File: src/rtl/reg_file_param.sv
// Parameterised register file: one write port, two combinational read ports,
// optional same-cycle write bypass, optional hard-zero entry 0, sequential clear engine.
//
// state | meaning
// IDLE  | normal operation, writes accepted, waiting for clr_req
// CLEAR | zeroing entry[idx] each cycle, writes dropped
// DONE  | single-cycle completion pulse, writes dropped
module reg_file_param #(
    parameter int DW      = 8,
    parameter int AW      = 3,
    parameter bit ZERO_R0 = 1'b0,
    parameter bit BYPASS  = 1'b1
) (
    input  logic          clk,
    input  logic          rst,
    input  logic          we,
    input  logic [AW-1:0] waddr,
    input  logic [DW-1:0] wdata,
    input  logic [AW-1:0] raddr_a,
    input  logic [AW-1:0] raddr_b,
    output logic [DW-1:0] rdata_a,
    output logic [DW-1:0] rdata_b,
    input  logic          clr_req,
    output logic          busy,
    output logic          clr_done,
    output logic          wr_err
);

    localparam int          DEPTH    = 2 ** AW;
    localparam logic [AW:0] IDX_LAST = (AW + 1)'(DEPTH - 1);

    typedef enum logic [1:0] {
        IDLE  = 2'd0,
        CLEAR = 2'd1,
        DONE  = 2'd2
    } state_t;

    state_t        state, state_nxt;
    logic [AW:0]   idx, idx_nxt;
    logic [DW-1:0] mem [DEPTH];
    logic          wr_acc;

    assign busy     = (state != IDLE);
    assign clr_done = (state == DONE);
    assign wr_acc   = we && !busy && !(ZERO_R0 && (waddr == '0));

    always_ff @(posedge clk or posedge rst) begin
        if (rst) begin
            state <= IDLE;
            idx   <= '0;
        end else begin
            state <= state_nxt;
            idx   <= idx_nxt;
        end
    end

    always_comb begin
        state_nxt = state;
        idx_nxt   = idx;
        case (state)
            IDLE: begin
                if (clr_req) begin
                    state_nxt = CLEAR;
                    idx_nxt   = '0;
                end
            end
            CLEAR: begin
                idx_nxt = idx + (AW + 1)'(1);
                if (idx == IDX_LAST) begin
                    state_nxt = DONE;
                end
            end
            DONE: begin
                state_nxt = IDLE;
            end
            default: begin
                state_nxt = IDLE;
            end
        endcase
    end

    // Dropped writes are flagged on the following cycle only.
    always_ff @(posedge clk or posedge rst) begin
        if (rst) begin
            wr_err <= 1'b0;
        end else begin
            wr_err <= we && busy;
        end
    end

    always_ff @(posedge clk or posedge rst) begin
        if (rst) begin
            for (int i = 0; i < DEPTH; i++) begin
                mem[i] <= '0;
            end
        end else if (state == CLEAR) begin
            mem[idx[AW-1:0]] <= '0;
        end else if (wr_acc) begin
            mem[waddr] <= wdata;
        end
    end

    // Hard-zero entry 0 overrides bypass so it can never read non-zero.
    always_comb begin
        rdata_a = mem[raddr_a];
        if (BYPASS && wr_acc && (raddr_a == waddr)) begin
            rdata_a = wdata;
        end
        if (ZERO_R0 && (raddr_a == '0)) begin
            rdata_a = '0;
        end
    end

    always_comb begin
        rdata_b = mem[raddr_b];
        if (BYPASS && wr_acc && (raddr_b == waddr)) begin
            rdata_b = wdata;
        end
        if (ZERO_R0 && (raddr_b == '0)) begin
            rdata_b = '0;
        end
    end

endmodule

File: config.mk
export PLATFORM = asap7
export DESIGN_NAME = reg_file_param
export DESIGN_NICKNAME = d
export VERILOG_FILES = /design/src/rtl/reg_file_param.sv
export SDC_FILE = /design/constraint.sdc
export NUM_CORES = 1
export LEC_CHECK = 0
export BUFFER_PORTS_ARGS = -buffer_cell BUFx4_ASAP7_75t_R
export CAP_MARGIN = 20
export CELL_PAD_IN_SITES_DETAIL_PLACEMENT = 0
export CELL_PAD_IN_SITES_GLOBAL_PLACEMENT = 2
export CORE_ASPECT_RATIO = 0.7
export CORE_MARGIN = 1
export CORE_UTILIZATION = 45
export CORNER = BC
export CTS_CLUSTER_DIAMETER = 8
export DETAILED_ROUTE_END_ITERATION = 12
export GPL_TIMING_DRIVEN = 0
export PLACE_DENSITY_LB_ADDON = 0.1
export SYNTH_ARGS = -nofsm -noshare
export SYNTH_HDL_FRONTEND = slang
export SYNTH_SLANG_ARGS = --single-unit
File: constraint.sdc
# times in ps, capacitances in fF
create_clock -name clk -period 443 [get_ports clk]
set_input_delay 44.3 -clock clk [delete_from_list [all_inputs] [get_ports clk]]
set_output_delay 44.3 -clock clk [all_outputs]
set_load 2 [all_outputs]
==> results.md, run 1 <==
Run status:
- The flow ran to the end, and the final reports show no timing, DRC or antenna violations.

Timing:
- The number of slew-limit violations in the final report is 0.
- The total of endpoints with negative setup slack in the final report is 0.
- After layout, the worst setup slack is 153 ps.
- The total count of hold-check failures in the final report is 0.
- The achievable frequency is 3450 MHz.
- For the final routed database, the setup TNS stands at 0 ps.
- Setup repair after global routing left no endpoint under its margin.
- For the pin with the worst max-slew slack, the measured transition is 116 ps.
- The worst max-slew margin expressed relative to the limit is 0.637.
- For the final database, setup skew stands at 2.94 ps.
- In the finished design, the share of the clock period the worst path needs comes to 0.654.
- The routed design could run at a clock period as short as 290 ps.

Power:
- The largest voltage drop on the vdd net is 0.00277 V.
- The cell internal power dissipation is 0.000540 W.
- Of the total power, registers draw 0.380.
- The switching portion of total power is 0.392.
- The switching power total is 0.000348 W.
- The static leakage is 40.1 nW.
- The share of total power dissipated in combinational logic is 0.425.
- The total power divided by cell area is 11200 mW/mm^2.
- The share of total power dissipated in the clock network is 0.195.

Worst setup path:
- The kind of cell adding the most delay to the critical path is simple AND/OR/NAND/NOR gates.
- Among all stages on the critical path, the largest delay is contributed by DFFASRHQNx1_ASAP7_75t_R.
- In this run the critical register-to-register path is captured at mem[45]$_DFFE_PP0P_.
- The number of buffers and inverters on the critical path is 2.
- The depth of the worst register-to-register path is 5.
- At the worst endpoint, the required time is 399 ps.
- The type of element capturing the critical path is a primary output.
- The peak per-stage delay on the critical path is 45 ps.
- The sort of element at the start of the critical path is a flop.
- Of all nets on the critical path, the largest fanout is 10.
- Walking the worst path, the cells encountered are BUFx3 > AND3x1 > AND4x1 > AND2x2 > AO31x2 > BUFx4.
- For the worst setup path, the data arrival time is 245 ps.
- The startpoint of the worst-slack reg-to-reg timing path is state[1]$_DFFE_PP0P_.
- The reg2reg setup slack is 246 ps.
- The setup path with the least slack is of type reg2out.

Yosys:
- For this run, the number of Yosys warnings is 1.
- Of the total synthesized cell area, the portion taken by XOR and XNOR cells is 0.0141.
- Of all flip-flops after synthesis, the portion carrying an async set or reset was 1.00.
- Among all flip-flop cells after synthesis, the most frequent one is DFFASRHQNx1_ASAP7_75t_R.
- Of the total synthesized cell area, the portion taken by full adders, half adders and majority gates is 0.
- The synthesized netlist contains 27 unique library cells.
- Synthesis inferred 71 register bits.
- The post-synthesis cell count is 492.
- The part of the Yosys area used for sequential elements is 0.393.
- A synthesized cell averages 0.139 sq um.
- The main combinational cell family by area after synthesis is compound AO/OA/AOI/OAI gates.
- The compound-gate portion of the synthesized area is 0.312.
- The post-synthesis simple-gate area fraction is 0.195.
- The area of the mapped netlist is 68.4 sq um.

Floorplanning:
- Row generation in the floorplan step produced 37 rows.
- The die covers 206 sq um.
- For this design the top-level I/O count stands at 40.
- The chip width is 16.7 um.
- For this configuration, the core starts out at a cell density of 0.466.
- The overall die height is 12.3 um.
- The floorplan step defined a core boundary enclosing 147 sq um.

Clocking:
- No sink is reached through more buffers than the 2 on the longest clock path.
- The number of buffers added by the clock tree synthesis step is 9.
- The count of buffers added by post-CTS timing repair for setup is 0.
- The quantity of hold-fixing buffers added after cts is 0.
- The clock slew seen by the registers of the worst setup and hold paths is 18 ps.
- For the worst-skew pair, the clock arrives at the later sink with an insertion delay of 48 ps.
- The root buffer cell chosen for the clock tree is BUFx4_ASAP7_75t_R.
- CTS saw 71 sinks.
- The TritonCTS clock tree is done.
- The number of gates resized after CTS is 0.
- CTS built an H-tree with a depth of 3.

Routing:
- Using the TritonRoute via totals, the vias-per-cell ratio works out to 7.84.
- For this run, the detailed router's first-pass iteration total came to 6.
- For this block, the routed nets add up to 1830 um of wire.
- The wire length the detailed router placed on M2 is 756 um.
- The wire length on M3 is 835 um.
- The number of nets with antenna violations after detailed routing is 0.
- In the routed design, unresolved DRC markers number 0.
- The first-iteration detailed-routing DRC count is 183.
- Summing over every cut layer, the via total after detailed routing is 5376.
- The final routed wire length divided by cell count is 2.67 um.
- The routed length on M4 is 200 um.

Placement:
- The placer's final routability congestion estimate is 0.618.
- The count of input and output buffers is 33.
- The worst setup timing slack at the placement stage is 203 ps.
- The total half-perimeter wirelength after legalization and detailed placement is 1390 um.

GRT:
- The residual overflow from global routing is 0.
- Entering global routing, the biggest net connects 42 pins.
- The number of global-route vias before repair is 4742.
- The global-route wire length before repair is 2750 um.
- The total global routing track utilization is 0.111.

Run:
- The tool flagged a number of max-cap violations equal to 0.

Min path:
- The beginning of the worst hold path is we.
- The path with the worst hold slack has its endpoint at wr_err$_DFF_PP0_.
- Counting instances, the worst hold path has a depth of 2.
- The type of the worst min-delay path is in2reg.

Final layout:
- At the end of the flow, the number of nets in the layout was 628.
- The number of antenna diodes in the final layout is 0.
- From synthesis to final layout, the design area changed by 15.6%.
- Counting the fill cells in the layout gives 832.
- The layout cell share with drive strength beyond 1 is 0.319.
- The area used by sequential logic in the layout is 26.9 sq um.
- The area of combinational cells with multiple inputs is 35.6 sq um.
worst max path at each step:
| stage | from | endpoint | slack [ps] | cells after the start |
|---|---|---|---|---|
| floorplan | raddr_a[2] | rdata_a[0] | 236 | 5 |
| CTS | state[1]$_DFFE_PP0P_ | rdata_a[1] | 155 | 6 |
| finish | state[1]$_DFFE_PP0P_ | rdata_a[1] | 153 | 6 |
| global route | state[1]$_DFFE_PP0P_ | rdata_a[1] | 147 | 6 |
| global placement | raddr_b[0] | rdata_b[0] | 204 | 7 |
| detailed placement | raddr_b[0] | rdata_b[0] | 203 | 7 |
stage by stage:
stage / area [sq um] / total power (W) / utilization / hold WS [ps] / instances
2_1_floorplan: 71.5 / 0.000635 / - / 44.6 / 562
3_3_place_gp: 77.0 / 0.000712 / 0.525 / 47.0 / 669
3_5_place_dp: 77.3 / 0.000717 / 0.527 / 47.2 / 670
4_1_cts: 79.1 / 0.000889 / 0.539 / 16.2 / 686
5_1_grt: 79.1 / 0.000920 / 0.539 / 15.5 / 686
6_report: 79.1 / 0.000888 / 0.539 / 17.6 / 686
cells in the mapped netlist (4+ instances only):
cell type	number	area, sq um
AOI21x1_ASAP7_75t_R	6	0.700
AO32x1_ASAP7_75t_R	8	0.933
BUFx3_ASAP7_75t_R	9	0.787
AND2x2_ASAP7_75t_R	21	1.84
NOR2x1_ASAP7_75t_R	4	0.350
AO31x2_ASAP7_75t_R	16	3.73
AND3x1_ASAP7_75t_R	7	0.612
BUFx2_ASAP7_75t_R	17	1.24
OR3x1_ASAP7_75t_R	33	2.89
DFFASRHQNx1_ASAP7_75t_R	71	26.9
AND4x1_ASAP7_75t_R	8	0.816
OA21x2_ASAP7_75t_R	5	0.510
OA211x2_ASAP7_75t_R	64	7.46
XNOR2x2_ASAP7_75t_R	6	0.962
AO22x1_ASAP7_75t_R	56	7.35
NAND2x1_ASAP7_75t_R	67	5.86
INVx1_ASAP7_75t_R	80	3.50
sequential cells by signal, indices dropped and copies added (netlist names):
name	cells
idx	4
mem	64
state	2
wr_err	1
area by class of cell:
| type | instances | share of cell area |
|---|---|---|
| inverters | 80 | 0.0444 |
| repair buffers | 34 | 0.0467 |
| multi-input cells | 312 | 0.451 |
| tie cells | 71 | 0.0393 |
| plain buffers | 28 | 0.0293 |
| clock inverters | 4 | 0.00424 |
| flip-flops and latches | 71 | 0.340 |
| well taps | 74 | 0.0273 |
| clock buffers | 12 | 0.0177 |
kinds of logic after synthesis:
group | Yosys count
flip-flops | 71
AND/OR/NAND/NOR | 146
other | 1
XOR/XNOR | 6
buffers and inverters | 108
AO/OA/AOI/OAI | 160
worst register-to-register path: stages (launching register included):
cell	delay, ps
DFFASRHQNx1_ASAP7_75t_R	45
BUFx3_ASAP7_75t_R	22
AND3x1_ASAP7_75t_R	23
AND4x1_ASAP7_75t_R	43
AOI21x1_ASAP7_75t_R	29
AO22x1_ASAP7_75t_R	31
per-layer routing:
layer  vias up  share of wire  GRT usage
M6           0              0          0
M5           0          0.021     0.0246
M2        3037           0.41      0.289
M4          34           0.11     0.0223
M7           -              0          0
M1        1914              -          -
M3         391           0.46      0.207
power groups by stage:
stage / Sequential [W] / Clock [W] / Combinational [W]
6_report: 0.000338 / 0.000173 / 0.000377
4_1_cts: 0.000337 / 0.000176 / 0.000375
2_1_floorplan: 0.000332 / 0 / 0.000303
3_5_place_dp: 0.000343 / 0 / 0.000374
3_3_place_gp: 0.000343 / 0 / 0.000369
5_1_grt: 0.000342 / 0.000183 / 0.000395
cell usage in the layout, fill, tap and decap left out, types with 3 or more instances in the layout:
cell                      n
NOR2x1_ASAP7_75t_R        4
BUFx2_ASAP7_75t_R        18
AND4x1_ASAP7_75t_R        8
BUFx4_ASAP7_75t_R        42
XNOR2x2_ASAP7_75t_R       6
OA211x2_ASAP7_75t_R      64
OAI22x1_ASAP7_75t_R       3
OR3x1_ASAP7_75t_R        33
AO31x2_ASAP7_75t_R       16
AO22x1_ASAP7_75t_R       56
OA21x2_ASAP7_75t_R        5
AO32x1_ASAP7_75t_R        8
AND3x1_ASAP7_75t_R        7
AOI21x1_ASAP7_75t_R       6
NAND2x1_ASAP7_75t_R      67
INVx1_ASAP7_75t_R        79
DFFASRHQNx1_ASAP7_75t_R  71
TIEHIx1_ASAP7_75t_R      71
AND2x2_ASAP7_75t_R       21
BUFx3_ASAP7_75t_R         9
(Power assumes the default switching activity.)
==> run 2, diff against run 1 <==
--- a/config.mk
+++ b/config.mk
@@ -11,7 +11,7 @@
 export CELL_PAD_IN_SITES_GLOBAL_PLACEMENT = 2
 export CORE_ASPECT_RATIO = 0.7
 export CORE_MARGIN = 1
-export CORE_UTILIZATION = 45
+export CORE_UTILIZATION = 37
 export CORNER = BC
 export CTS_CLUSTER_DIAMETER = 8
 export DETAILED_ROUTE_END_ITERATION = 12
==> constraint.sdc (replaced) <==
# times in ps, capacitances in fF
create_clock -name clk -period 245 [get_ports clk]
set_input_delay 24.5 -clock clk [delete_from_list [all_inputs] [get_ports clk]]
set_output_delay 24.5 -clock clk [all_outputs]
set_load 2 [all_outputs]
==> results.md, run 2 (same netlist as run 1, synthesis figures left out) <==
Routing:
- The final route contains 5442 vias.
- The final routed wire length divided by cell count is 2.77 um.
- For this run, the detailed router's first-pass iteration total came to 3.
- The detailed-route DRC error count is 0.
- In this run the remaining antenna-violating nets after routing total 0.
- In this run, the number of DRC markers left after iteration 0 of detailed routing was 124.
- In the routed layout, each cell is associated on average with a via count of 7.79.
- For this block, the routed nets add up to 1940 um of wire.

Power:
- Internal power comes to 0.00100 W.
- The proportion of power drawn by combinational gates is 0.425.
- The switching portion of total power is 0.387.
- In this run the power density over the cells is 20400 mW/mm^2.
- The fraction of power consumed by sequential logic is 0.371.
- The static leakage is 40.9 nW.
- The largest voltage drop on the vdd net is 0.00566 V.
- The analysis attributes to net switching a power of 0.000631 W.
- The share of total power dissipated in the clock network is 0.204.

Timing:
- The number of slew-limit violations in the final report is 0.
- The post-layout minimum cycle time is 238 ps.
- For the pin with the worst max-slew slack, the measured transition is 120 ps.
- After routing, the total negative slack on setup checks comes to 0 ps.
- For this run, the top clock speed supported by timing is 4210 MHz.
- In the finished design, the share of the clock period the worst path needs comes to 0.970.
- The total count of hold-check failures in the final report is 0.
- Between clock sinks in the finished design, the worst skew comes to 2.74 ps.
- The worst hold-check slack is 2.50 ps.
- Setup violations remaining at the end of the flow were counted as 0.
- Headroom to the max-slew limit came out at 0.624.
- Setup repair after global routing left no endpoint under its margin.

Final layout:
- With fillers left out, the area of the finished cells amounts to 80.1 sq um.
- After the flow finishes, the layout carries non-filler instances totaling 699.
- The largest registers in the layout are mem (64), idx (4), state (2).
- The top cell types in the final layout, fill and taps aside, are INVx1_ASAP7_75t_R, DFFASRHQNx1_ASAP7_75t_R, TIEHIx1_ASAP7_75t_R, NAND2x1_ASAP7_75t_R, OA211x2_ASAP7_75t_R.
- In the final layout, flip-flops and latches occupy 26.9 sq um.
- Counting the fill cells in the layout gives 961.
- The layout net count is 634.
- The register with the most flip-flops in the final layout is mem.
- The repair_antennas step left the layout with diodes totalling 0.
- The area growth from synthesis to layout is 17.1%.
- Of the cells placed in the final design, the portion with a size suffix greater than 1 is 0.332.
- The multi-input combinational cells in the finished layout cover a total of 36.0 sq um.
- Leaving out fill and tap cells, the most frequent cell in the layout is INVx1_ASAP7_75t_R.
- The core utilization of the finished layout is 0.447.
- The register with the most flip-flops in the layout has 64 of them.

Placement:
- In this run the cell area measured after placement is 77.6 sq um.
- The count of input and output buffers is 33.
- The placer's final routability congestion estimate is 0.611.
- The total half-perimeter wirelength after legalization and detailed placement is 1440 um.
- Counting tap cells, the placed design contains a total of 678 instances.

Run:
- Max-cap violations in this run came to 0.

Clocking:
- The TritonCTS clock tree is done.
- The number of buffers on the longest clock path is 2.
- The number of sinks on the clock net is 71.
- The tree is rooted in a BUFx4_ASAP7_75t_R.
- At the later pin of the worst-skew pair, clock insertion delay measures 47 ps.
- After clock tree synthesis, the clock-pin slew on the worst setup and hold paths is 17 ps.
- Counting the buffers created by CTS gives 9.
- The H-tree was split into 3 levels.

Floorplanning:
- The site row count is 41.
- The die is 18.3 um wide.
- The effective utilization at floorplan is 0.381.
- The die covers 244 sq um.
- The region available for standard cell placement spans 179 sq um.
- From bottom edge to top edge, the die measures 13.4 um.
- For this design the top-level I/O count stands at 40.

Worst setup path:
- In this run the critical register-to-register path is launched from state[1]$_DFFE_PP0P_.
- The highest-delay cell along the critical path is DFFASRHQNx1_ASAP7_75t_R.
- The signal arrival time at the worst endpoint is 213 ps.
- For flop-to-flop paths, the worst setup slack is 26 ps.
- Broken down by cell family, the worst path's largest delay share belongs to simple AND/OR/NAND/NOR gates.
- The depth of the worst register-to-register path is 6.
- The worst setup path is captured at a primary output.
- The number of buffers and inverters on the critical path is 1.
- The type of the setup path with the least slack is reg2out.
- The top fanout value on the critical path is 8.
- The worst setup path endpoint is rdata_a[2].
- At the worst endpoint, the required time is 221 ps.
- In this run the worst setup path begins at state[0]$_DFFE_PP0P_.
- The peak per-stage delay on the critical path is 50 ps.
- Walking the worst path, the cells encountered are AND3x4 > AND4x2 > AND2x2 > AO31x2 > BUFx4.
- The endpoint of the most critical register-to-register path is mem[13]$_DFFE_PP0P_.
- STA classifies the critical path startpoint as a flop.
- The critical path runs through a total of 5 cells.

Run status:
- The flow ran to the end, and the final reports show no timing, DRC or antenna violations.

GRT:
- Entering global routing, the biggest net connects 42 pins.
- The total global routing track utilization is 0.0960.
- The total overflow left after global routing is 0.
- The number of global-route vias before repair is 4785.
- The global-route wire length before repair is 2850 um.

Min path:
- The beginning of the worst hold path is wdata[0].
- The path class of the tightest hold or removal check is in2reg.
## run 2: area by class of cell
type,instances,area share
buffer,26,0.0260
clock buffer,12,0.0195
clock inverter,3,0.00346
inverter,80,0.0439
multi-input combinational,312,0.449
sequential,71,0.336
tap,82,0.0298
tie,71,0.0388
timing repair buffer,42,0.0540
## run 2: layer usage
layer	global-route usage	vias up	routed length [um]
M7	0	-	0
M2	0.242	3155	854
M1	-	1925	-
M5	0.0181	0	36
M3	0.184	319	893
M4	0.0252	43	152
M6	0	0	0
## run 2: power groups by stage
stage / Clock (W) / Combinational, W / Sequential, W
floorplan: 0 / 0.000547 / 0.000601
global placement: 0 / 0.000674 / 0.000617
detailed placement: 0 / 0.000681 / 0.000616
CTS: 0.000338 / 0.000692 / 0.000606
global route: 0.000351 / 0.000725 / 0.000613
finish: 0.000333 / 0.000693 / 0.000606
## run 2: repair_timing
item | CTS | global route
endpoints found under the hold margin | 2 | 6
gates resized for setup | 7 | 1
hold buffers | 2 | 3
pin swaps | 10 | 9
setup endpoints to repair | 16 | 16
setup buffers | 2 | 1
## run 2: metrics by stage
step	setup WS [ps]	power [W]
after CTS	0.114	0.00164
after global routing	0.862	0.00169
after global placement	33.1	0.00129
after floorplan	61.4	0.00115
final	7.46	0.00163
after detailed placement	30.8	0.00130
## run 2: worst min path at each step
stage / endpoint / slack, ps / depth (start not counted)
floorplan: wr_err$_DFF_PP0_ / 27 / 1
global placement: idx[3]$_DFFE_PP0P_ / 48 / 1
detailed placement: idx[3]$_DFFE_PP0P_ / 47 / 1
CTS: mem[11]$_DFFE_PP0P_ / 0.6 / 2
global route: mem[37]$_DFFE_PP0P_ / 0.05 / 2
finish: mem[40]$_DFFE_PP0P_ / 2 / 2
